**src/rtl/gpu_pkg.sv**
```systemverilog
// Shared types, defaults and address helper for the gpu_blitter engine.
package gpu_pkg;

   localparam int DEF_FB_BASE = 4096;
   localparam int DEF_FB_COLS = 80;
   localparam int DEF_FB_ROWS = 60;

   // Bit 6 set marks the buffer-swap write; fills never set it.
   localparam logic [6:0] SWAP_CMD = 7'h40;

   typedef logic [2:0] color_t;

   typedef enum logic [2:0] {
      IDLE,
      SETUP,
      STROBE,
      GAP,
      POLL,
      SWAP,
      FINISH
   } blit_state_e;

   function automatic logic [14:0] cell_addr(input int base, input int cols,
                                             input logic [6:0] x, input logic [6:0] y);
      int a;
      a = base + int'(y) * cols + int'(x);
      return a[14:0];
   endfunction

endpackage

```
**src/rtl/gpu_bus_strobe.sv**
```systemverilog
// One timed bus access: STROBE_CYCLES with CE low, then GAP_CYCLES with CE high.
// Latency: CE falls the clock after start_i. A start_i on the last gap clock chains the next access.
// Backpressure: none; the caller waits for last_o before starting another access.
module gpu_bus_strobe #(
   parameter int STROBE_CYCLES = 4,
   parameter int GAP_CYCLES    = 2
) (
   input  logic        clk_i,
   input  logic        rst_i,
   input  logic        start_i,
   input  logic        rw_i,
   input  logic [14:0] addr_i,
   input  logic [6:0]  data_i,
   output logic        ce_o,
   output logic        rw_o,
   output logic        doe_o,
   output logic [14:0] addr_o,
   output logic [6:0]  dout_o,
   output logic        busy_o,
   output logic        sample_o,
   output logic        last_o
);

   logic        act_q, act_d;
   logic        gap_q, gap_d;
   logic [15:0] cnt_q, cnt_d;
   logic        rw_q, rw_d;
   logic [14:0] addr_q, addr_d;
   logic [6:0]  data_q, data_d;
   logic        strobe_end;
   logic        gap_end;

   assign strobe_end = act_q && !gap_q && (cnt_q == 16'(STROBE_CYCLES - 1));
   assign gap_end    = act_q &&  gap_q && (cnt_q == 16'(GAP_CYCLES - 1));

   always_comb begin
      act_d  = act_q;
      gap_d  = gap_q;
      cnt_d  = cnt_q;
      rw_d   = rw_q;
      addr_d = addr_q;
      data_d = data_q;
      if (start_i) begin
         act_d  = 1'b1;
         gap_d  = 1'b0;
         cnt_d  = '0;
         rw_d   = rw_i;
         addr_d = addr_i;
         data_d = data_i;
      end else if (strobe_end) begin
         gap_d = 1'b1;
         cnt_d = '0;
      end else if (gap_end) begin
         // Returning to the idle bus values keeps ADDR/DOUT at zero between commands.
         act_d  = 1'b0;
         gap_d  = 1'b0;
         cnt_d  = '0;
         rw_d   = 1'b1;
         addr_d = '0;
         data_d = '0;
      end else if (act_q) begin
         cnt_d = cnt_q + 16'd1;
      end
   end

   always_ff @(posedge clk_i) begin
      if (rst_i) begin
         act_q  <= 1'b0;
         gap_q  <= 1'b0;
         cnt_q  <= '0;
         rw_q   <= 1'b1;
         addr_q <= '0;
         data_q <= '0;
      end else begin
         act_q  <= act_d;
         gap_q  <= gap_d;
         cnt_q  <= cnt_d;
         rw_q   <= rw_d;
         addr_q <= addr_d;
         data_q <= data_d;
      end
   end

   assign ce_o     = !(act_q && !gap_q);
   assign rw_o     = rw_q;
   assign doe_o    = act_q && !rw_q;
   assign addr_o   = addr_q;
   assign dout_o   = data_q;
   assign busy_o   = act_q;
   assign sample_o = strobe_end;
   assign last_o   = gap_end;

endmodule

```
**src/rtl/gpu_blitter.sv**
```systemverilog
// Rectangle-fill / buffer-swap engine writing framebuffer cells over a strobed bus; optional BLIT_VSYNC_WAIT_EN polls VSYNC before a swap.
// Latency: DONE 1+1+W*H*(STROBE_CYCLES+GAP_CYCLES)+1 clocks after accept for an unclipped fill.
// Backpressure: CMD_READY only in IDLE; CMD_VALID while busy is ignored.
module gpu_blitter
   import gpu_pkg::*;
#(
   parameter int FB_BASE       = DEF_FB_BASE,
   parameter int FB_COLS       = DEF_FB_COLS,
   parameter int FB_ROWS       = DEF_FB_ROWS,
   parameter int STROBE_CYCLES = 4,
   parameter int GAP_CYCLES    = 2
) (
   input  logic        CLK_SYS,
   input  logic        RESET,
   input  logic        CMD_VALID,
   output logic        CMD_READY,
   input  logic        CMD_SWAP,
   input  logic [6:0]  CMD_X,
   input  logic [6:0]  CMD_Y,
   input  logic [6:0]  CMD_W,
   input  logic [6:0]  CMD_H,
   input  logic [2:0]  CMD_COLOR,
   output logic        DONE,
   output logic        BUS_CE,
   output logic        BUS_RW,
   output logic [14:0] BUS_ADDR,
   output logic [6:0]  BUS_DOUT,
   output logic        BUS_DOE,
   input  logic [6:0]  BUS_DIN
);

   localparam logic [14:0] BASE_ADDR = 15'(FB_BASE);

   blit_state_e state_q, state_d;
   logic        swap_q, swap_d;
   logic [6:0]  x_q, x_d, y_q, y_d, xs_q, xs_d, w_q, w_d, h_q, h_d;
   logic [7:0]  xe_q, xe_d, ye_q, ye_d;
   color_t      color_q, color_d;

   logic        acc_start, acc_rw, acc_busy, acc_sample, acc_last;
   logic [14:0] acc_addr;
   logic [6:0]  acc_data;
   logic [7:0]  xsum, ysum, xn, yn;
   logic        fill_empty;

`ifdef BLIT_VSYNC_WAIT_EN
   logic vs_q, vs_d;
   logic unused_din;
   assign unused_din = ^BUS_DIN[6:1];
`else
   logic unused_din;
   assign unused_din = ^BUS_DIN;
`endif

   assign xsum = {1'b0, x_q} + {1'b0, w_q};
   assign ysum = {1'b0, y_q} + {1'b0, h_q};
   assign xn   = {1'b0, x_q} + 8'd1;
   assign yn   = {1'b0, y_q} + 8'd1;
   assign fill_empty = (w_q == '0) || (h_q == '0) ||
                       (int'(x_q) >= FB_COLS) || (int'(y_q) >= FB_ROWS);

   always_comb begin
      state_d   = state_q;
      swap_d    = swap_q;
      x_d       = x_q;
      y_d       = y_q;
      xs_d      = xs_q;
      w_d       = w_q;
      h_d       = h_q;
      xe_d      = xe_q;
      ye_d      = ye_q;
      color_d   = color_q;
`ifdef BLIT_VSYNC_WAIT_EN
      vs_d      = vs_q;
`endif
      acc_start = 1'b0;
      acc_rw    = 1'b0;
      acc_addr  = cell_addr(FB_BASE, FB_COLS, x_q, y_q);
      acc_data  = {4'b0000, color_q};
      unique case (state_q)
         IDLE: begin
            if (CMD_VALID && CMD_READY) begin
               swap_d  = CMD_SWAP;
               x_d     = CMD_X;
               xs_d    = CMD_X;
               y_d     = CMD_Y;
               w_d     = CMD_W;
               h_d     = CMD_H;
               color_d = CMD_COLOR;
               state_d = SETUP;
            end
         end
         SETUP: begin
            xe_d = (int'(xsum) > FB_COLS) ? 8'(FB_COLS) : xsum;
            ye_d = (int'(ysum) > FB_ROWS) ? 8'(FB_ROWS) : ysum;
            if (swap_q) begin
               acc_start = 1'b1;
               acc_addr  = BASE_ADDR;
`ifdef BLIT_VSYNC_WAIT_EN
               acc_rw    = 1'b1;
               state_d   = POLL;
`else
               acc_data  = SWAP_CMD;
               state_d   = SWAP;
`endif
            end else if (fill_empty) begin
               state_d = FINISH;
            end else begin
               acc_start = 1'b1;
               state_d   = STROBE;
            end
         end
         STROBE: begin
            if (acc_sample) state_d = GAP;
         end
         GAP: begin
            if (acc_last) begin
               // Row-major walk; the next access chains straight off the gap.
               if (xn < xe_q) begin
                  x_d       = xn[6:0];
                  acc_start = 1'b1;
                  acc_addr  = cell_addr(FB_BASE, FB_COLS, xn[6:0], y_q);
                  state_d   = STROBE;
               end else if (yn < ye_q) begin
                  x_d       = xs_q;
                  y_d       = yn[6:0];
                  acc_start = 1'b1;
                  acc_addr  = cell_addr(FB_BASE, FB_COLS, xs_q, yn[6:0]);
                  state_d   = STROBE;
               end else begin
                  state_d = FINISH;
               end
            end
         end
`ifdef BLIT_VSYNC_WAIT_EN
         POLL: begin
            if (acc_sample) vs_d = BUS_DIN[0];
            if (acc_last) begin
               acc_start = 1'b1;
               acc_addr  = BASE_ADDR;
               if (!vs_q) begin
                  acc_data = SWAP_CMD;
                  state_d  = SWAP;
               end else begin
                  acc_rw = 1'b1;
               end
            end
         end
`endif
         SWAP: begin
            if (acc_last) state_d = FINISH;
         end
         FINISH: begin
            state_d = IDLE;
         end
         default: begin
            state_d = IDLE;
         end
      endcase
   end

   always_ff @(posedge CLK_SYS) begin
      if (RESET) begin
         state_q <= IDLE;
         swap_q  <= 1'b0;
         x_q     <= '0;
         y_q     <= '0;
         xs_q    <= '0;
         w_q     <= '0;
         h_q     <= '0;
         xe_q    <= '0;
         ye_q    <= '0;
         color_q <= '0;
`ifdef BLIT_VSYNC_WAIT_EN
         vs_q    <= 1'b1;
`endif
      end else begin
         state_q <= state_d;
         swap_q  <= swap_d;
         x_q     <= x_d;
         y_q     <= y_d;
         xs_q    <= xs_d;
         w_q     <= w_d;
         h_q     <= h_d;
         xe_q    <= xe_d;
         ye_q    <= ye_d;
         color_q <= color_d;
`ifdef BLIT_VSYNC_WAIT_EN
         vs_q    <= vs_d;
`endif
      end
   end

   gpu_bus_strobe #(
      .STROBE_CYCLES(STROBE_CYCLES),
      .GAP_CYCLES   (GAP_CYCLES)
   ) u_strobe (
      .clk_i   (CLK_SYS),
      .rst_i   (RESET),
      .start_i (acc_start),
      .rw_i    (acc_rw),
      .addr_i  (acc_addr),
      .data_i  (acc_data),
      .ce_o    (BUS_CE),
      .rw_o    (BUS_RW),
      .doe_o   (BUS_DOE),
      .addr_o  (BUS_ADDR),
      .dout_o  (BUS_DOUT),
      .busy_o  (acc_busy),
      .sample_o(acc_sample),
      .last_o  (acc_last)
   );

   assign CMD_READY = (state_q == IDLE) && !acc_busy;
   assign DONE      = (state_q == FINISH);

endmodule
```
**config.mk**
```make
export PLATFORM = ihp-sg13g2
export DESIGN_NAME = gpu_blitter
export DESIGN_NICKNAME = d
export VERILOG_FILES = /design/src/rtl/gpu_pkg.sv /design/src/rtl/gpu_bus_strobe.sv /design/src/rtl/gpu_blitter.sv
export SDC_FILE = /design/constraint.sdc
export NUM_CORES = 1
export LEC_CHECK = 0
export ABC_AREA = 1
export BUFFER_PORTS_ARGS = -buffer_cell sg13g2_buf_1
export CAP_MARGIN = 20
export CORE_ASPECT_RATIO = 0.9
export CORE_MARGIN = 20
export CORE_UTILIZATION = 55
export CTS_BUF_LIST = sg13g2_buf_4 sg13g2_buf_8 sg13g2_buf_16
export CTS_CLUSTER_DIAMETER = 200
export DETAILED_ROUTE_END_ITERATION = 7
export GPL_TIMING_DRIVEN = 0
export PLACE_DENSITY_LB_ADDON = 0.1
export SETUP_SLACK_MARGIN = 0.05
export SLEW_MARGIN = 40
export SYNTH_ARGS = -nofsm -noshare
export SYNTH_HDL_FRONTEND = slang
export SYNTH_SLANG_ARGS = --single-unit
```
**constraint.sdc**
```tcl
create_clock -name CLK_SYS -period 3.5 [get_ports CLK_SYS]
set_clock_uncertainty 0.15 [all_clocks]
set_input_delay 0.525 -clock CLK_SYS [delete_from_list [all_inputs] [get_ports CLK_SYS]]
set_output_delay 0.525 -clock CLK_SYS [all_outputs]
set_load 0.02 [all_outputs]
```
**ihp-sg13g2_excerpts/config.mk**
```make
# From ihp-sg13g2/config.mk (excerpt)
# The design's config.mk overrides what is set with ?=.
export DONT_USE_CELLS += \
sg13g2_lgcp_1 \
sg13g2_sighold \
sg13g2_slgcp_1 \
sg13g2_dfrbp_2
export IO_PLACER_V ?= Metal2
export IO_PLACER_H ?= Metal3
export MIN_ROUTING_LAYER    ?= Metal2
export MAX_ROUTING_LAYER    ?= Metal5
```
**ihp-sg13g2_excerpts/tech.lef**
```lef
# From ihp-sg13g2/lef/sg13g2_tech.lef (excerpt)
LAYER Metal2
  TYPE ROUTING ;
  DIRECTION VERTICAL ;
  PITCH 0.48 ;
  WIDTH 0.20 ;
END Metal2
LAYER Metal3
  TYPE ROUTING ;
  DIRECTION HORIZONTAL ;
  PITCH 0.42 ;
  WIDTH 0.20 ;
END Metal3
LAYER Metal4
  TYPE ROUTING ;
  DIRECTION VERTICAL ;
  PITCH 0.48 ;
  WIDTH 0.20 ;
END Metal4
LAYER Metal5
  TYPE ROUTING ;
  DIRECTION HORIZONTAL ;
  PITCH 0.42 ;
  WIDTH 0.20 ;
END Metal5
# From ihp-sg13g2/lef/sg13g2_stdcell.lef (excerpt)
SITE CoreSite
  CLASS CORE ;
  SIZE 0.48 BY 3.78 ;
END CoreSite
```
**ihp-sg13g2_excerpts/setRC.tcl**
```tcl
# From ihp-sg13g2/setRC.tcl (excerpt)
# Resistance in kohm and capacitance in pF, per um of wire. Final timing uses extracted values instead.
set_layer_rc -layer Metal2 -resistance 2.53519E-03 -capacitance 1.69121E-04
set_layer_rc -layer Metal3 -resistance 1.54329E-03 -capacitance 1.82832E-04
set_layer_rc -layer Metal4 -resistance 6.31424E-04 -capacitance 1.66454E-04
set_layer_rc -layer Metal5 -resistance 6.84051E-04 -capacitance 8.57431E-05
set_wire_rc -signal -resistance 2.07259E-03 -capacitance 1.73072E-04
set_wire_rc -clock -resistance 2.48603E-03 -capacitance 1.44812E-04
```
**ihp-sg13g2_excerpts/cells.lib**
```liberty
/* Excerpt of the cell library that the flow read, with its values unchanged. It holds, for a
   selection of cell families, the type with the most total area after synthesis (run 1). Some cells
   of the worst setup path after synthesis (run 1) are included. Some of that path's arcs have their
   delay table, in full. Of an arc's conditions, only those that set its delay on the path are kept.
   Other cells, attributes and tables are omitted. */
/* ihp-sg13g2/lib/sg13g2_stdcell_typ_1p20V_25C.lib */
library (sg13g2_stdcell_typ_1p20V_25C) {
  delay_model : table_lookup;
  capacitive_load_unit (1,pf);
  leakage_power_unit : "1pW";
  time_unit : "1ns";
  voltage_unit : "1V";
  nom_temperature : 25;
  nom_voltage : 1.2;
  operating_conditions (sg13g2_stdcell_typ_1p20V_25C) {
    process : 1;
    temperature : 25;
    voltage : 1.2;
  }
  lu_table_template (TIMING_DELAY_7x7ds1) {
    variable_1 : input_net_transition;
    variable_2 : total_output_net_capacitance;
  }
  cell (sg13g2_a21oi_1) {
    area : 9.072;
    cell_leakage_power : 114.477;
    pin (Y) {
      direction : "output";
      function : "!((A1*A2)+B1)";
    }
    pin (A1) {
      direction : "input";
      capacitance : 0.00301392;
      rise_capacitance : 0.00298592;
      fall_capacitance : 0.00304192;
    }
    pin (A2) {
      direction : "input";
      capacitance : 0.00304949;
      rise_capacitance : 0.00309582;
      fall_capacitance : 0.00300316;
    }
    pin (B1) {
      direction : "input";
      capacitance : 0.00287829;
      rise_capacitance : 0.0029488;
      fall_capacitance : 0.00280779;
    }
  }
  cell (sg13g2_buf_2) {
    area : 9.072;
    pin (X) {
      direction : "output";
      function : "A";
      timing () {
        related_pin : "A";
        timing_sense : positive_unate;
        timing_type : combinational;
        cell_rise (TIMING_DELAY_7x7ds1) {
          index_1 ("0.0186, 0.0966, 0.174, 0.3294, 0.6408, 1.263, 2.5074");
          index_2 ("0.001, 0.0468, 0.078, 0.1296, 0.216, 0.36, 0.6");
          values ( \
            "0.0560683, 0.126202, 0.169967, 0.241918, 0.362315, 0.562233, 0.895548", \
            "0.0935084, 0.164723, 0.20844, 0.280341, 0.400506, 0.601202, 0.934418", \
            "0.117733, 0.190429, 0.234213, 0.306203, 0.42641, 0.626761, 0.960431", \
            "0.152792, 0.229717, 0.272788, 0.344359, 0.46425, 0.664215, 0.997503", \
            "0.200937, 0.287749, 0.330368, 0.401223, 0.520785, 0.719891, 1.05289", \
            "0.26609, 0.368462, 0.411913, 0.48229, 0.601108, 0.800279, 1.13212", \
            "0.354724, 0.48041, 0.528316, 0.600564, 0.719995, 0.917843, 1.24889" \
          );
        }
      }
    }
    pin (A) {
      direction : "input";
      capacitance : 0.00261926;
      rise_capacitance : 0.002663;
      fall_capacitance : 0.00257552;
    }
  }
  cell (sg13g2_dfrbpq_1) {
    area : 48.9888;
    cell_leakage_power : 510.516;
    pin (Q) {
      direction : "output";
      function : "IQ";
    }
    pin (CLK) {
      direction : "input";
      capacitance : 0.00276968;
      rise_capacitance : 0.00296935;
      fall_capacitance : 0.00253673;
    }
    pin (D) {
      direction : "input";
      capacitance : 0.00141962;
      rise_capacitance : 0.00140953;
      fall_capacitance : 0.00142972;
    }
    pin (RESET_B) {
      direction : "input";
      capacitance : 0.00508666;
      rise_capacitance : 0.00509659;
      fall_capacitance : 0.00507838;
    }
    ff (IQ,IQN) {
      clear : "RESET_B'";
      clocked_on : "CLK";
      next_state : "D";
    }
  }
  cell (sg13g2_inv_1) {
    area : 5.4432;
    cell_leakage_power : 63.0032;
    pin (Y) {
      direction : "output";
      function : "!(A)";
    }
    pin (A) {
      direction : "input";
      capacitance : 0.00286745;
      rise_capacitance : 0.0029192;
      fall_capacitance : 0.00281571;
    }
  }
  cell (sg13g2_nand2_1) {
    area : 7.2576;
    cell_leakage_power : 81.2456;
    pin (Y) {
      direction : "output";
      function : "!(A*B)";
      timing () {
        related_pin : "B";
        timing_sense : negative_unate;
        timing_type : combinational;
        cell_rise (TIMING_DELAY_7x7ds1) {
          index_1 ("0.0186, 0.0966, 0.174, 0.3294, 0.6408, 1.263, 2.5074");
          index_2 ("0.001, 0.0234, 0.039, 0.0648, 0.108, 0.18, 0.3");
          values ( \
            "0.0264791, 0.090237, 0.133536, 0.204924, 0.324401, 0.523744, 0.855106", \
            "0.0522366, 0.133473, 0.178013, 0.249646, 0.36911, 0.568743, 0.899858", \
            "0.0659379, 0.1681, 0.217453, 0.29175, 0.411651, 0.610547, 0.942475", \
            "0.0840519, 0.222351, 0.284003, 0.369849, 0.497313, 0.699015, 1.03054", \
            "0.106256, 0.301444, 0.384298, 0.495999, 0.649235, 0.869541, 1.20945", \
            "0.131124, 0.403961, 0.522651, 0.673976, 0.877915, 1.15026, 1.53505", \
            "0.154918, 0.530652, 0.699457, 0.919187, 1.20134, 1.57142, 2.06205" \
          );
        }
      }
    }
    pin (A) {
      direction : "input";
      capacitance : 0.00288593;
      rise_capacitance : 0.00292764;
      fall_capacitance : 0.00284422;
    }
    pin (B) {
      direction : "input";
      capacitance : 0.00297812;
      rise_capacitance : 0.00309603;
      fall_capacitance : 0.0028602;
    }
  }
  cell (sg13g2_o21ai_1) {
    area : 9.072;
    cell_leakage_power : 126.64;
    pin (Y) {
      direction : "output";
      function : "!((A1+A2)*B1)";
      timing () {
        related_pin : "B1";
        timing_sense : negative_unate;
        timing_type : combinational;
        when : "(!A1 * A2)";
        cell_fall (TIMING_DELAY_7x7ds1) {
          index_1 ("0.0186, 0.0966, 0.174, 0.3294, 0.6408, 1.263, 2.5074");
          index_2 ("0.001, 0.0234, 0.039, 0.0648, 0.108, 0.18, 0.3");
          values ( \
            "0.0305325, 0.125421, 0.189685, 0.295857, 0.473533, 0.769475, 1.2627", \
            "0.0513187, 0.164905, 0.230136, 0.336448, 0.514298, 0.81075, 1.30396", \
            "0.0623565, 0.198658, 0.268314, 0.376429, 0.554242, 0.850408, 1.34397", \
            "0.0764785, 0.250706, 0.332275, 0.450627, 0.633447, 0.929889, 1.42266", \
            "0.0946925, 0.325776, 0.429484, 0.57201, 0.778373, 1.08925, 1.58432", \
            "0.116567, 0.429012, 0.565673, 0.750947, 1.00547, 1.36629, 1.89842", \
            "0.139551, 0.558188, 0.747135, 0.995308, 1.33004, 1.78661, 2.42144" \
          );
        }
      }
    }
    pin (A1) {
      direction : "input";
      capacitance : 0.00337155;
      rise_capacitance : 0.00346418;
      fall_capacitance : 0.00327892;
    }
    pin (A2) {
      direction : "input";
      capacitance : 0.0033406;
      rise_capacitance : 0.00352754;
      fall_capacitance : 0.00315366;
    }
    pin (B1) {
      direction : "input";
      capacitance : 0.00320963;
      rise_capacitance : 0.00329962;
      fall_capacitance : 0.00311964;
    }
  }
}
```
## Yosys cells after proc, flatten, opt, wreduce, memory -nomap -nowiden

Cells that the tools add are included.

- Register bits: 99
- Input bits: 42
- Output and inout port bits: 27
- Word-level logic and storage cells: 123

- Add/subtract/negate cells: 10
- Multiply operators: 2
- $lt $le $gt $ge: 6
- Equality and inequality tests: 15
- Multiplexer cells: 47
- Reduce and logical (&&, ||, !) cells: 27

Operators by type and width:

| operator | number |
|---|---|
| $mux W15 | 7 |
| $mux W7 | 13 |
| $add A13 B14 Y15 const A | 2 |
| $add A15 B7 Y15 | 2 |
| $pmux W15 S2 | 1 |
| $pmux W7 S2 | 2 |
| $mux W3 | 8 |
| $mul A7 B3 Y10 const B | 2 |
| $add A16 B1 Y16 const B | 1 |
| $add A7 B1 Y8 const B | 2 |
| $add A7 B7 Y8 | 2 |
| $eq A16 B1 Y1 const B | 1 |
| $eq A16 B2 Y1 const B | 1 |
| $lt A8 B8 Y1 | 2 |
| $mux W8 | 2 |
| $add A15 B8 Y15 | 1 |
| $pmux W3 S5 | 1 |
| $logic_not A7 Y1 | 2 |
| $ne A2 B2 Y1 const B | 7 |
| $mux W1 | 12 |
| $gt A8 B6 Y1 const B | 1 |
| $gt A8 B7 Y1 const B | 1 |
| $reduce_and A4 Y1 | 2 |
| $ge A7 B6 Y1 const B | 1 |
| other kinds (15) | 31 |

## Depth between registers and ports, before layout

Gate-level depths: netlist (run 1).

- Depth in word-level cells: 9
- Gate-level depth with buffers: 24

## Modules after synthesis

Synthesis (run 1) repeated with hierarchy kept, for this count alone.

- Cell total of the unflattened synthesis: 937
- Area, all modules: 12318.5 um^2

Modules (own cells, without submodules):

| module | instances | cells each | area each (um^2) | seq. area each (um^2) |
|---|---|---|---|---|
| gpu_blitter | 1 | 752 | 9087.9 | 2694.4 |
| gpu_bus_strobe | 1 | 185 | 3230.6 | 2008.5 |

## Worst setup path before layout (run 1)

Ideal clock, no wire load.

- Path type: flip-flop to flip-flop
- Start: register x_q[1]
- End: register u_strobe.cnt_q[2]
- Setup time: 125 ps
- Arrival: 1654 ps
- Required time: 3225 ps
- Path slack: 1571 ps
- Cell stages (with the launch flop): 22
- Buffers on the path: 3
- Period minus slack after synthesis: 1929 ps
- Path through: dfrbpq_1 -> buf_8 -> nand2_2 -> nor3_2 -> nand3_1 -> nand2_2 -> nand2_2 -> nor2_2 -> nor2_1 -> nand2_1 -> o21ai_1 -> nand2_2 -> inv_4 -> o21ai_1 -> buf_2 -> nand2_2 -> inv_4 -> nand2_2 -> nor3_2 -> inv_4 -> buf_16 -> nor3_2

- Cells in the longest elaborated chain, start to end: 7

Ends and longest elaborated chain:

| what | RTL line | text |
|---|---|---|
| start, declared | gpu_blitter.sv:36 | `logic [6:0] x_q, x_d, y_q, y_d, xs_q, xs_d, w_q, w_d, h_q, h_d;` |
| start signal, assigned | gpu_blitter.sv:166 | `x_q <= '0;` |
| start signal, assigned | gpu_blitter.sv:180 | `x_q <= x_d;` |
| branches (longest 5 deep; another with $add A7 B1 Y8) | -- |  |
| $pmux W1 S2 * | gpu_blitter.sv:80 | `unique case (state_q)` |
| $reduce_or A4 Y1 (no line) * | -- |  |
| end signal, assigned | gpu_bus_strobe.sv:77 | `cnt_q <= cnt_d;` |
| end, declared | gpu_bus_strobe.sv:26 | `logic [15:0] cnt_q, cnt_d;` |

Every way passes the cells marked *.
A chain may end at the register's enable or synchronous reset.

## Final worst setup path (run 1)

- Start: register y_q[1]
- End: register u_strobe.addr_q[5] (netlist: u_strobe.addr_o[5])

- Cells in the longest elaborated chain, start to end: 9

Ends and longest elaborated chain:

| what | RTL line | text |
|---|---|---|
| start, declared | gpu_blitter.sv:36 |  |
| start signal, assigned | gpu_blitter.sv:181 | `y_q <= y_d;` |
| $add A7 B1 Y8 | gpu_blitter.sv:58 | `assign yn = {1'b0, y_q} + 8'd1;` |
| $mul A7 B3 Y10 | gpu_pkg.sv:26 | `a = base + int'(y) * cols + int'(x);` |
| $add A13 B14 Y15 | gpu_pkg.sv:26 |  |
| $add A15 B7 Y15 | gpu_pkg.sv:26 |  |
| $mux W15 | gpu_blitter.sv:124 | `end else if (yn < ye_q) begin` |
| $mux W15 | gpu_blitter.sv:119 | `if (xn < xe_q) begin` |
| $mux W15 | gpu_blitter.sv:117 | `if (acc_last) begin` |
| $pmux W15 S2 | gpu_blitter.sv:80 |  |
| $mux W15 | gpu_bus_strobe.sv:43 | `if (start_i) begin` |
| end signal, assigned | gpu_bus_strobe.sv:79 | `addr_q <= addr_d;` |
| end, declared | gpu_bus_strobe.sv:28 | `logic [14:0] addr_q, addr_d;` |

Parallel ways exist; a longest one is shown, timed or not.

## Use of the excerpt's cells after synthesis (run 1)

Cells by type:

| cell type | number | area (um^2) |
|---|---|---|
| dfrbpq_1 | 92 | 4507.0 |
| nand2_1 | 180 | 1306.4 |
| a21oi_1 | 110 | 997.9 |
| o21ai_1 | 83 | 753.0 |
| inv_1 | 104 | 566.1 |
| buf_2 | 8 | 72.6 |
| other types (30) | 367 | 3887.6 |
| all cells | 944 | 12090.5 |

## Worst setup path after synthesis (run 1), arc by arc

Ideal clock, no wire load.

- Path type: flip-flop to flip-flop
- Clock arrival at the launching flip-flop: 0.0000 ns

Arc by arc:

| cell type | timing arc | transitions | input slew (ns) | fanout | load (pF) | arc delay (ns) | output arrival (ns) |
|---|---|---|---|---|---|---|---|
| dfrbpq_1 | CLK -> Q | rise -> rise | 0.0000 | 1 | 0.0087 | 0.1698 | 0.1698 |
| buf_8 | A -> X | rise -> rise | 0.0467 | 6 | 0.0255 | 0.0792 | 0.2489 |
| nand2_2 | B -> Y | rise -> fall | 0.0274 | 4 | 0.0161 | 0.0696 | 0.3186 |
| nor3_2 | C -> Y | fall -> rise | 0.0610 | 4 | 0.0138 | 0.1176 | 0.4362 |
| nand3_1 | A -> Y | rise -> fall | 0.1262 | 2 | 0.0110 | 0.1446 | 0.5808 |
| nand2_2 | A -> Y | fall -> rise | 0.1268 | 3 | 0.0123 | 0.0671 | 0.6479 |
| nand2_2 | A -> Y | rise -> fall | 0.0543 | 3 | 0.0112 | 0.0618 | 0.7096 |
| nor2_2 | B -> Y | fall -> rise | 0.0520 | 1 | 0.0030 | 0.0464 | 0.7561 |
| nor2_1 | B -> Y | rise -> fall | 0.0370 | 1 | 0.0029 | 0.0317 | 0.7878 |
| nand2_1 | B -> Y | fall -> rise | 0.0264 | 1 | 0.0033 | 0.0358 | 0.8236 |
| o21ai_1 | B1 -> Y | rise -> fall | 0.0283 | 1 | 0.0055 | 0.0526 | 0.8763 |
| nand2_2 | A -> Y | fall -> rise | 0.0528 | 6 | 0.0257 | 0.0700 | 0.9463 |
| inv_4 | A -> Y | rise -> fall | 0.0956 | 6 | 0.0195 | 0.0488 | 0.9951 |
| o21ai_1 | A2 -> Y | fall -> rise | 0.0338 | 1 | 0.0027 | 0.0760 | 1.0712 |
| buf_2 | A -> X | rise -> rise | 0.0701 | 5 | 0.0177 | 0.1066 | 1.1777 |
| nand2_2 | A -> Y | rise -> fall | 0.0490 | 4 | 0.0202 | 0.0816 | 1.2593 |
| inv_4 | A -> Y | fall -> rise | 0.0782 | 5 | 0.0173 | 0.0433 | 1.3027 |
| nand2_2 | A -> Y | rise -> fall | 0.0354 | 2 | 0.0082 | 0.0489 | 1.3516 |
| nor3_2 | C -> Y | fall -> rise | 0.0425 | 1 | 0.0114 | 0.1010 | 1.4526 |
| inv_4 | A -> Y | rise -> fall | 0.1098 | 7 | 0.0337 | 0.0652 | 1.5177 |
| buf_16 | A -> X | fall -> fall | 0.0467 | 10 | 0.0541 | 0.0860 | 1.6037 |
| nor3_2 | C -> Y | fall -> rise | 0.0269 | 1 | 0.0014 | 0.0506 | 1.6544 |

- Arrival: 1.6544 ns
- Required time: 3.2253 ns
- Path slack: 1.5710 ns

==> metrics.md, run 1 <==
| Metric | Value |
|---|---|
| Layout Nets | `1185` |
| H-tree depth | `4` |
| Cell row count | `36` |
| Resized cells post-CTS | `0` |
| CTS root buf | `buf_8` |
| First-pass GRT wire length | `39.85 mm` |
| PD cells | `376.2 nW/µm²` |
| Fillers | `1142` |
| YS warnings | `1` |
| Cell count after synthesis | `~940` |
| CTS tree | `built` |
| Slew Viols, Final | `0` |
| Max cap viols | `0` |
| Slew @ Worst Pin | `342.3 ps` |
| Max VDD drop | `10.37 mV` |
| CP required | `3510 ps` |
| LEAKAGE | `0.5034 µW` |
| Drt drc | `0` |
| FMAX | `350.8 MHz` |
| Register area | `4507 µm²` |
| Synth cell types | `36` |
| Synth-to-layout area growth | `17.18%` |
| First-pass DRT Iterations | `4` |
| Min-delay src | `u_strobe.addr_o[9]$_SDFFE_PP0P_` |
| Vias in the first global route | `6379` |
| Crit Path Class | `reg2reg` |
| N_taps | `0` |
| Die height | `180.7 µm` |
| Max-fanout violation count | `1` |
| GR Overflow Total | `0` |
| Failing checks | `max-fanout violations` |
| Worst-skew pair later-pin latency | `300 ps` |
| Post-synthesis instance area | `around 12000 µm²` |
| Post-DR wirelength/cell | `21.94 µm` |
| Final WL | `~25 mm` |
| DIE AREA | `between 30000 and 40000 µm²` |
| Routability cong. | `0.4972` |
| Avg Cell Area, Syn | `12.81 µm²` |
| Crit start category | `flip-flop` |
| RSZ-0062 raised after global routing | `no` |
| Clock transition at path regs | `30 ps` |
| Initial core utilization | `56.96%` |
| Worst Setup Slack, final | `649.0 ps` |
| Tmin final | `~2900 ps` |
| Setup TNS | `0 ps` |
| Share of cells above drive strength 1 | `9.083%` |
| Total GRT Usage | `roughly 9.6%` |
| Critical Path Fanout Max | `8` |
| Worst Hold Class | `reg2reg` |
| Critical R2R Capture | `u_strobe.addr_o[5]$_SDFFE_PP0P_` |
| Reg2reg start | `y_q[1]$_SDFFE_PP0P_` |
| Pre-CTS setup slack | `731.4 ps` |
| Critical Path End Type | `flip-flop` |
| Hold_buf cts | `0` |
| Hold path endpoint | `u_strobe.addr_o[9]$_SDFFE_PP0P_` |
| Buffers added on ports | `56` |
| Critical Path AT | `approximately 2900 ps` |
| Post-CTS setup buffers | `0` |
| Rel. slew slack | `roughly 86%` |
| Reg2reg path depth | `21` |
| Final HPWL DP | `20.68 mm` |
| Hold Path Stages | `2` |
| Initial antenna violation count | `0` |
| Inserted Clock Buffers | `17` |
| Final hold vios | `0` |
| Final period utilization | `81.46%` |
| Die W | `around 200 µm` |
| Area occupied by multi-input gates | `6323 µm²` |
| Final setup viols | `0` |
| Vias | `6324` |
| Starting DRT DRC Count | `289` |
| Core footprint | `~21000 µm²` |
| Ant diodes | `0` |
| Clock Tree Buf Depth | `2` |
| Run status | `finished with violations` |
| Flop2flop setup slack | `650 ps` |
| Num Clock Sinks | `92` |
| Flops & latches, synth | `92` |
| Number of top-level pins | `69` |
| Antenna viol nets, final | `0` |
| Largest net degree at the start of global routing | `17` |
| Post-DR vias/cell | `5.523` |
| Seq/Total Area, Yosys | `37.28%` |
through the flow:
stage          utilization (%)  area [µm²]  power, µW  hold WS (ps)  cells
2_1_floorplan                -       12770       3690         116.2   1038
3_3_place_gp             62.09       13180       4200         140.7   1094
3_5_place_dp             63.11       13400       4299         143.6   1124
4_1_cts                  66.74       14170       5331         154.1   1145
5_1_grt                  66.74       14170       5669         168.2   1145
6_report                 66.74       14170       5331         150.3   1145
cell type report:
| type | count | share of cell area (%) |
|---|---|---|
| Multi-Input combinational cell | 683 | 44.63 |
| Clock buffer | 17 | 5.289 |
| Tie cell | 96 | 4.917 |
| Buffer | 52 | 4.136 |
| Inverter | 115 | 4.661 |
| Sequential cell | 92 | 31.81 |
| Timing Repair Buffer | 86 | 4.405 |
| Clock inverter | 4 | 0.1537 |
where the power goes:
part           switching [µW]  internal [µW]
Clock                     331            687
Combinational            1560            884
Sequential               91.1           1780
critical path: stages, from the launching register on:
cell,delay (ps)
dfrbpq_1,170
buf_4,100
buf_1,210
nand2_2,110
inv_1,80
nand2_2,80
nand2_1,60
nand2_2,110
nand2_1,50
nand3_1,80
nand2_1,50
a21oi_1,190
o21ai_1,140
buf_2,130
nand2_2,100
nor2_1,80
buf_4,110
buf_1,190
buf_8,130
buf_1,180
nand2_1,100
a21oi_1,100
flip-flops by register name, summed over array words and instances, names as in the netlist:
signal / count
y_q: 7
swap_q: 1
h_q: 7
u_strobe.cnt_q: 16
x_q: 7
xs_q: 7
u_strobe.busy_o: 1
u_strobe.gap_q: 1
xe_q: 7
u_strobe.rw_o: 1
color_q: 3
state_q: 3
u_strobe.addr_o: 14
w_q: 7
ye_q: 6
u_strobe.dout_o: 4
cell families after synthesis:
kind of cell,count (synthesis),synth area share [%]
and+or+nand+nor,404,28.08
buffers and inverters,167,10.31
other,2,0.1201
xor gates and xnor gates,56,6.723
DFF,92,37.28
AOI/OAI and AO/OA,223,17.49
layout by cell type (no fill, tap or decap):
cell      netlist  layout
nand2_1       180     180
buf_1          29     115
a21oi_1       110     110
inv_1         104     108
dfrbpq_1       92      92
tiehi           1      92
o21ai_1        83      83
nor2_1         77      77
nand3_1        33      33
xnor2_1        29      29
xor2_1         27      27
nand2_2        24      24
a22oi_1        18      18
buf_16          1      17
nor3_1         16      16
nand2b_1       16      16
nor2b_1        12      12
nor2_2         11      11
nor3_2         11      11
buf_4           8       8
buf_2           8       8
buf_8           6       7
inv_2           7       7
nand4_1         7       7
a221oi_1        6       6
nor4_1          5       5
inv_4           4       4
and2_1          4       4
tielo           1       4
a21oi_2         3       3
nor2b_2         3       3
a21o_1          3       3
nand3b_1        2       2
and3_1          1       1
or4_1           1       1
and3_2          1       1
how the worst max path moves through the flow:
stage                              startpoint                               to  slack, ps  depth (start not counted)
after floorplan           x_q[1]$_SDFFE_PP0P_   u_strobe.cnt_q[2]$_SDFFE_PP0P_       1570                         21
after detailed placement  y_q[1]$_SDFFE_PP0P_  u_strobe.addr_o[4]$_SDFFE_PP0P_        730                         21
after CTS                 y_q[1]$_SDFFE_PP0P_  u_strobe.addr_o[5]$_SDFFE_PP0P_        660                         21
final                     y_q[1]$_SDFFE_PP0P_  u_strobe.addr_o[5]$_SDFFE_PP0P_        650                         21
after global placement    y_q[1]$_SDFFE_PP0P_              y_q[6]$_SDFFE_PP0P_       1220                         17
after global routing      y_q[1]$_SDFFE_PP0P_  u_strobe.addr_o[5]$_SDFFE_PP0P_        420                         21
per-layer routing:
| metal | routed length, µm | global-route usage, % |
|---|---|---|
| Metal2 | 12450 | 22.33 |
| Metal3 | 11840 | 16.76 |
| Metal4 | 773 | 0.04956 |
| Metal5 | 53 | 0 |
Yosys cell counts (all sizes together):
library cell	n	area, µm²
inv	115	660.4
nand3	33	299.4
or4	1	14.52
xor2	27	391.9
o21ai	83	753.0
nor2	88	678.6
nand2b	16	145.2
and3	2	25.40
nand4	7	76.20
buf	52	586.1
a221oi	6	87.09
nor4	5	54.43
nor3	27	324.8
a21o	3	38.10
nand3b	2	25.40
nand2	204	1568
xnor2	29	420.9
tiehi	1	7.258
a21oi	113	1041
a22oi	18	195.3
and2	4	36.29
tielo	1	7.258
dfrbpq	92	4507
nor2b	15	147.0
No activity file was read; power rests on OpenSTA's default activity.
==> inputs of run 2 (changes only) <==
ABC_AREA = 0   (was 1)
clock period = 2.6 ns   (was 3.5 ns; I/O delays follow)
==> run 2 against run 1 <==
Compared with the run above:
- the run ends with max-fanout violations, negative setup slack unresolved
- global-route usage rose by 2.3 points
- wire length rose by 45%
- register-to-register slack got worse by 700 ps
- clock-buffer cell count did not move
- setup slack got worse by 700 ps
- area after synthesis rose by 14%
- design area rose by 21%
- fmax rose by 7.6%
- clock power rose by 34%
- die area rose by 11%
- critical path type unchanged
- highest routed layer unchanged
==> metrics.md, run 2 <==
| Metric | Value |
|---|---|
| Worst path max stage delay | `~200 ps` |
| Largest net degree at the start of global routing | `17` |
| Inserted Clock Buffers | `17` |
| Hold Slack | `103.8 ps` |
| Hold_buf cts | `0` |
| Slew Viols, Final | `0` |
| CTS tree | `built` |
| Total GRT Usage | `11.89%` |
| Synth cell types | `34` |
| Post-synthesis instance area | `13760 µm²` |
| Drt drc | `0` |
| Post-DR wirelength/cell | `26.48 µm` |
| Slowest CP cell | `a221oi_1` |
| Starting DRT DRC Count | `669` |
| Vias in the first global route | `slightly above 8000` |
| Critical Path Fanout Max | `8` |
| Run status | `finished with violations` |
| Ant diodes | `0` |
| FMAX | `~380 MHz` |
| Die height | `190.1 µm` |
| Max VDD drop | `6.407 mV` |
| Most frequent cell after synthesis | `nand2_1` |
| Max-fanout violation count | `1` |
| Rel. slew slack | `between 80% and 90%` |
| Post-synth top cells | `nand2_1 (132), a21oi_1 (125), nor2_1 (104)` |
| Max cap viols | `0` |
| RSZ-0062 raised after global routing | `yes` |
| Vias | `8690` |
| Clock Tree Buf Depth | `2` |
| LEAKAGE | `0.5208 µW` |
| Setup TNS | `-49.60 ps` |
| Worst Setup SP | `x_q[2]$_SDFFE_PP0P_` |
| Ys flop type | `dfrbpq_1` |
| Most common cell after layout, fill and taps aside | `buf_1` |
| DIE AREA | `between 30000 and 40000 µm²` |
| PD cells | `413.2 nW/µm²` |
| Failing checks | `max-fanout violations, negative setup slack` |
| Worst-skew pair later-pin latency | `approximately 300 ps` |
| Layout Nets | `approximately 1400` |
| Reg2reg start | `x_q[2]$_SDFFE_PP0P_` |
| Crit start category | `flip-flop` |
| Synth-to-layout area growth | `24.50%` |
| Final Util | `71.61%` |
| Tmin final | `2650 ps` |
| Initial core utilization | `57.52%` |
| Flops & latches, synth | `92` |
| Critical Path AT | `2640 ps` |
| GR Overflow Total | `0` |
| Worst Setup Slack, final | `-49.60 ps` |
| Pre-CTS setup slack | `-544.8 ps` |
| Final hold vios | `0` |
| Slew @ Worst Pin | `368.4 ps` |
| Initial antenna violation count | `0` |
| First-pass DRT Iterations | `5` |
| N_taps | `0` |
| Total power | `between 7000 and 8000 µW` |
| Share of the synthesized area in the top cell type | `32.75%` |
| Largest register FFs | `16` |
| Antenna viol nets, final | `0` |
| Share of cells above drive strength 1 | `6.972%` |
| YS warnings | `1` |
| Die W | `about 210 µm` |
| CTS root buf | `buf_8` |
| Post-DR vias/cell | `approximately 6.3` |
| Core footprint | `~24000 µm²` |
| Biggest area consumer among synthesized cells | `dfrbpq_1` |
| Largest register by flop count | `u_strobe.cnt_q` |
| Clock transition at path regs | `30 ps` |
| Avg Cell Area, Syn | `12.95 µm²` |
| Final period utilization | `101.9%` |
| Buffers added on ports | `56` |
| Cell count after synthesis | `1063` |
| Critical Path End Type | `flip-flop` |
| Final setup viols | `1` |
| Cell row count | `38` |
| Final WL | `36.46 mm` |
| Top cells by area, synth | `dfrbpq_1 (33%), a21oi_1 (8.2%), nand2_1 (7.0%)` |
| Final HPWL DP | `27.75 mm` |
| Seq/Total Area, Yosys | `32.75%` |
| Min-delay src | `CMD_W[0]` |
| Most frequent cells in the layout | `buf_1 (250), nand2_1 (131), a21oi_1 (120), nor2_1 (100), o21ai_1 (95)` |
| Number of top-level pins | `69` |
| First-pass GRT wire length | `53.67 mm` |
| H-tree depth | `4` |
| Crit Path Class | `reg2reg` |
| CP required | `approximately 2600 ps` |
| Routability cong. | `around 0.52` |
| Critical path's most frequent cell | `buf_1` |
| Worst Hold Class | `in2reg` |
| Num Clock Sinks | `92` |
-- run 2: kinds of logic after synthesis --
group | Yosys count | share of synthesized area, %
AOI/OAI and AO/OA | 293 | 21.38
xor gates and xnor gates | 87 | 9.177
buffers and inverters | 144 | 8.491
DFF | 92 | 32.75
muxes | 6 | 0.7911
other | 2 | 0.1055
and+or+nand+nor | 439 | 27.31
-- run 2: metrics by stage --
stage          instance area (µm²)  instances
2_1_floorplan                14440       1157
5_1_grt                      17130       1377
4_1_cts                      16360       1317
6_report                     17130       1377
3_5_place_dp                 15370       1285
3_3_place_gp                 14850       1213
-- run 2: final cells by class --
class,count,area [µm²]
fill,1185,6791
clock inverter,4,21.77
buffer,110,1049
sequential,92,4509
multi-input combinational,825,8141
tie,96,696.7
timing repair buffer,199,1776
inverter,34,190.5
clock buffer,17,749.3
-- run 2: repair_timing --
action                     4_1_cts  5_1_grt
resized for setup               27       47
pin swaps                       10       33
setup endpoints to repair       42       45
setup buffers                   11       61
-- run 2: worst max-delay path, delay by kind of cell (launching register included) --
family,cells,cell delay (ps)
and+or+nand+nor,1,130
xor gates and xnor gates,1,100
AOI/OAI and AO/OA,3,350
DFF,1,190
buffers and inverters,22,1570
-- run 2: where the power goes --
part / total [µW] / switching, µW / internal (µW)
logic: 3300 / 1950 / 1350
clock network: 1370 / 447 / 925
registers: 2410 / 116 / 2290
-- run 2: worst paths after layout --
kind	slack [ps]	endpoint	cells past startpoint
worst max-delay path	-50	x_q[3]$_SDFFE_PP0P_	27
worst min-delay path	100	w_q[0]$_SDFFE_PP0P_	3
worst max register to register	-50	x_q[3]$_SDFFE_PP0P_	27
worst min register to register	140	u_strobe.addr_o[7]$_SDFFE_PP0P_	2
-- run 2: metal layers --
layer	wire [µm]	GRT usage [%]	vias to the layer above
Metal4	3184	0.6539	30
Metal5	346	0.2330	-
Metal1	-	-	4242
Metal2	16840	27.73	3936
Metal3	16090	19.79	482
==> inputs of run 3 (changes only) <==
ABC_AREA = 1   (was 0)
BUFFER_PORTS_ARGS = not set   (was -buffer_cell sg13g2_buf_1)
DONT_BUFFER_PORTS = 1   (was not set)
clock period = 2.27 ns   (was 2.6 ns; I/O delays follow)
==> run 3 against run 2 <==
Compared with the run above:
- the flow finishes with violations (max-fanout violations)
- hold slack worse by 69 ps
- utilization is 0.59 points lower
- final cell count down 15%
- combinational power increased by 40%
- power grew 29%
- wire length is 27% lower
- global-route usage decreased by 2.1 points
- largest power group unchanged
==> metrics.md, run 3 (synthesized netlist as in run 1, its figures left out) <==
| Metric | Value |
|---|---|
| First-pass GRT wire length | `between 40 and 50 mm` |
| Num Clock Sinks | `92` |
| Die height | `180.7 µm` |
| Largest register FFs | `16` |
| Routability cong. | `0.4916` |
| Hold Slack | `35.15 ps` |
| PD cells | `604.3 nW/µm²` |
| Failing checks | `max-fanout violations` |
| Final setup viols | `0` |
| Final WL | `26.77 mm` |
| Run status | `finished with violations` |
| Synth-to-layout area growth | `24.70%` |
| Starting DRT DRC Count | `293` |
| Placed cell areas | `about 13000 µm²` |
| Rel. slew slack | `84.81%` |
| Pre-CTS setup slack | `-493.0 ps` |
| Slew @ Worst Pin | `380.9 ps` |
| Max VDD drop | `13.16 mV` |
| Worst Setup Slack, final | `65.79 ps` |
| Worst-skew pair later-pin latency | `around 300 ps` |
| Drt drc | `0` |
| Buffers added on ports | `0` |
| CP required | `2290 ps` |
| Crit Path Class | `reg2reg` |
| Final period utilization | `97.10%` |
| Final Cell Area | `15080 µm²` |
| Top layer in use | `Metal5` |
| Inst Count DP | `~1100` |
| Most frequent cells in the layout | `nand2_1 (148), buf_1 (115), inv_1 (102), a21oi_1 (99), tiehi (92)` |
| Total GRT Usage | `9.817%` |
| GR Overflow Total | `0` |
| Critical Path Fanout Max | `8` |
| Vias in the first global route | `6238` |
| Post-DR wirelength/cell | `approximately 23 µm` |
| Max cap viols | `0` |
| Antenna viol nets, final | `0` |
| Slew Viols, Final | `0` |
| LEAKAGE | `~0.47 µW` |
| First-pass DRT Iterations | `5` |
| Routed Metal2 length | `13.42 mm` |
| Inserted Clock Buffers | `17` |
| Post-route insts no fill | `1171` |
| CTS tree | `built` |
| Ant diodes | `0` |
| DIE AREA | `roughly 35000 µm²` |
| Initial core utilization | `between 50% and 60%` |
| N_taps | `0` |
| RSZ-0062 raised after global routing | `yes` |
| Final HPWL DP | `approximately 21 mm` |
| Fillers | `1073` |
| Largest net degree at the start of global routing | `17` |
| Final hold vios | `0` |
| Die W | `196.3 µm` |
| Max-fanout violation count | `1` |
| Post-DR vias/cell | `5.547` |
| Metal4 WL | `980 µm` |
| Largest register by flop count | `u_strobe.cnt_q` |
| Layout Nets | `1211` |
| Critical Path End Type | `flip-flop` |
| Tmin final | `2204 ps` |
| Cell row count | `36` |
| Share of cells above drive strength 1 | `17.25%` |
| Critical Path AT | `around 2200 ps` |
| Clock Tree Buf Depth | `2` |
| Final Util | `between 70% and 80%` |
| Metal3 routed WL | `12.29 mm` |
| Number of top-level pins | `69` |
| Initial antenna violation count | `0` |
| H-tree depth | `4` |
| Most common cell after layout, fill and taps aside | `nand2_1` |
| Crit start category | `flip-flop` |
| Clock transition at path regs | `around 30 ps` |
| Worst Hold Class | `in2reg` |
| FMAX | `453.7 MHz` |
| CTS root buf | `buf_8` |
| Core footprint | `between 20000 and 25000 µm²` |
| Vias | `6496` |
-- run 3: cell count changes in the layout (fill, tap and decap cells not counted), moves of 17 or more --
cell      delta
buf_1      -135
nor3_1      -18
xnor2_1     -29
nor2_2      +20
nand2_2     +55
nand2_1     +17
a21oi_1     -21
a221oi_1    -28
inv_1       +65
nor2_1      -39
or2_1       -24
and2_1      -18
-- run 3: area by class of cell --
cell class / instances / area, µm² / area share [%]
multi-input combinational: 683 / 6603 / 43.79
clock inverter: 4 / 21.77 / 0.1444
buffer: 52 / 644.1 / 4.272
clock buffer: 17 / 749.3 / 4.970
timing repair buffer: 112 / 1167 / 7.738
sequential: 92 / 4511 / 29.92
inverter: 115 / 685.8 / 4.549
tie: 96 / 696.7 / 4.621
-- run 3: worst max-delay path: stages (launching register included) --
cell and delay [ps]:
dfrbpq_1 180, buf_4 100, buf_8 90, nand2_2 70, nor2_2 90, nand3_1 140, nand2_2 90, buf_4 110
nand2_1 100, nand3_1 110, nand2_2 80, nand2_1 50, nand2_2 70, nor2_2 90, nor2b_2 130, nand2_2 70
nand3_1 70, nand2_1 60, nand2_1 50, nand2_2 50, nand2_2 40, nand2_2 50, a21oi_2 50
-- run 3: stage by stage --
step	power (µW)	TNS, ps
final	9111	0
after floorplan	5690	0
after global routing	9640	-724.5
after detailed placement	6582	-14840
after global placement	6438	-106.6
after CTS	8381	0
-- run 3: where the power goes --
group | switching, µW | total [µW] | internal [µW]
logic | 2650 | 4610 | 1950
registers | 189 | 2940 | 2750
clock network | 506 | 1570 | 1060
-- run 3: layer usage --
metal	global-route usage [%]	vias up
Metal1	-	3491
Metal2	22.65	2851
Metal3	16.90	148
Metal4	0.3345	6
Metal5	0	-
-- run 3: worst paths after layout --
kind                  startpoint                          endpoint  slack (ps)  depth (start not counted)
min                 CMD_COLOR[2]           color_q[2]$_SDFFE_PP0P_          40                          2
min reg2reg  swap_q$_SDFFE_PP0P_               swap_q$_SDFFE_PP0P_         160                          2
max          y_q[1]$_SDFFE_PP0P_  u_strobe.addr_o[13]$_SDFFE_PP0P_          70                         22
max reg2reg  y_q[1]$_SDFFE_PP0P_  u_strobe.addr_o[13]$_SDFFE_PP0P_          70                         22
-- run 3: repair_timing --
| action | in CTS | in global routing |
|---|---|---|
| setup endpoints to repair | 49 | 48 |
| gates resized for setup | 29 | 98 |
| pin swaps | 12 | 50 |
| hold endpoints to repair | 4 | 0 |
| hold buffers | 4 | 0 |
| setup buffers | 24 | 57 |
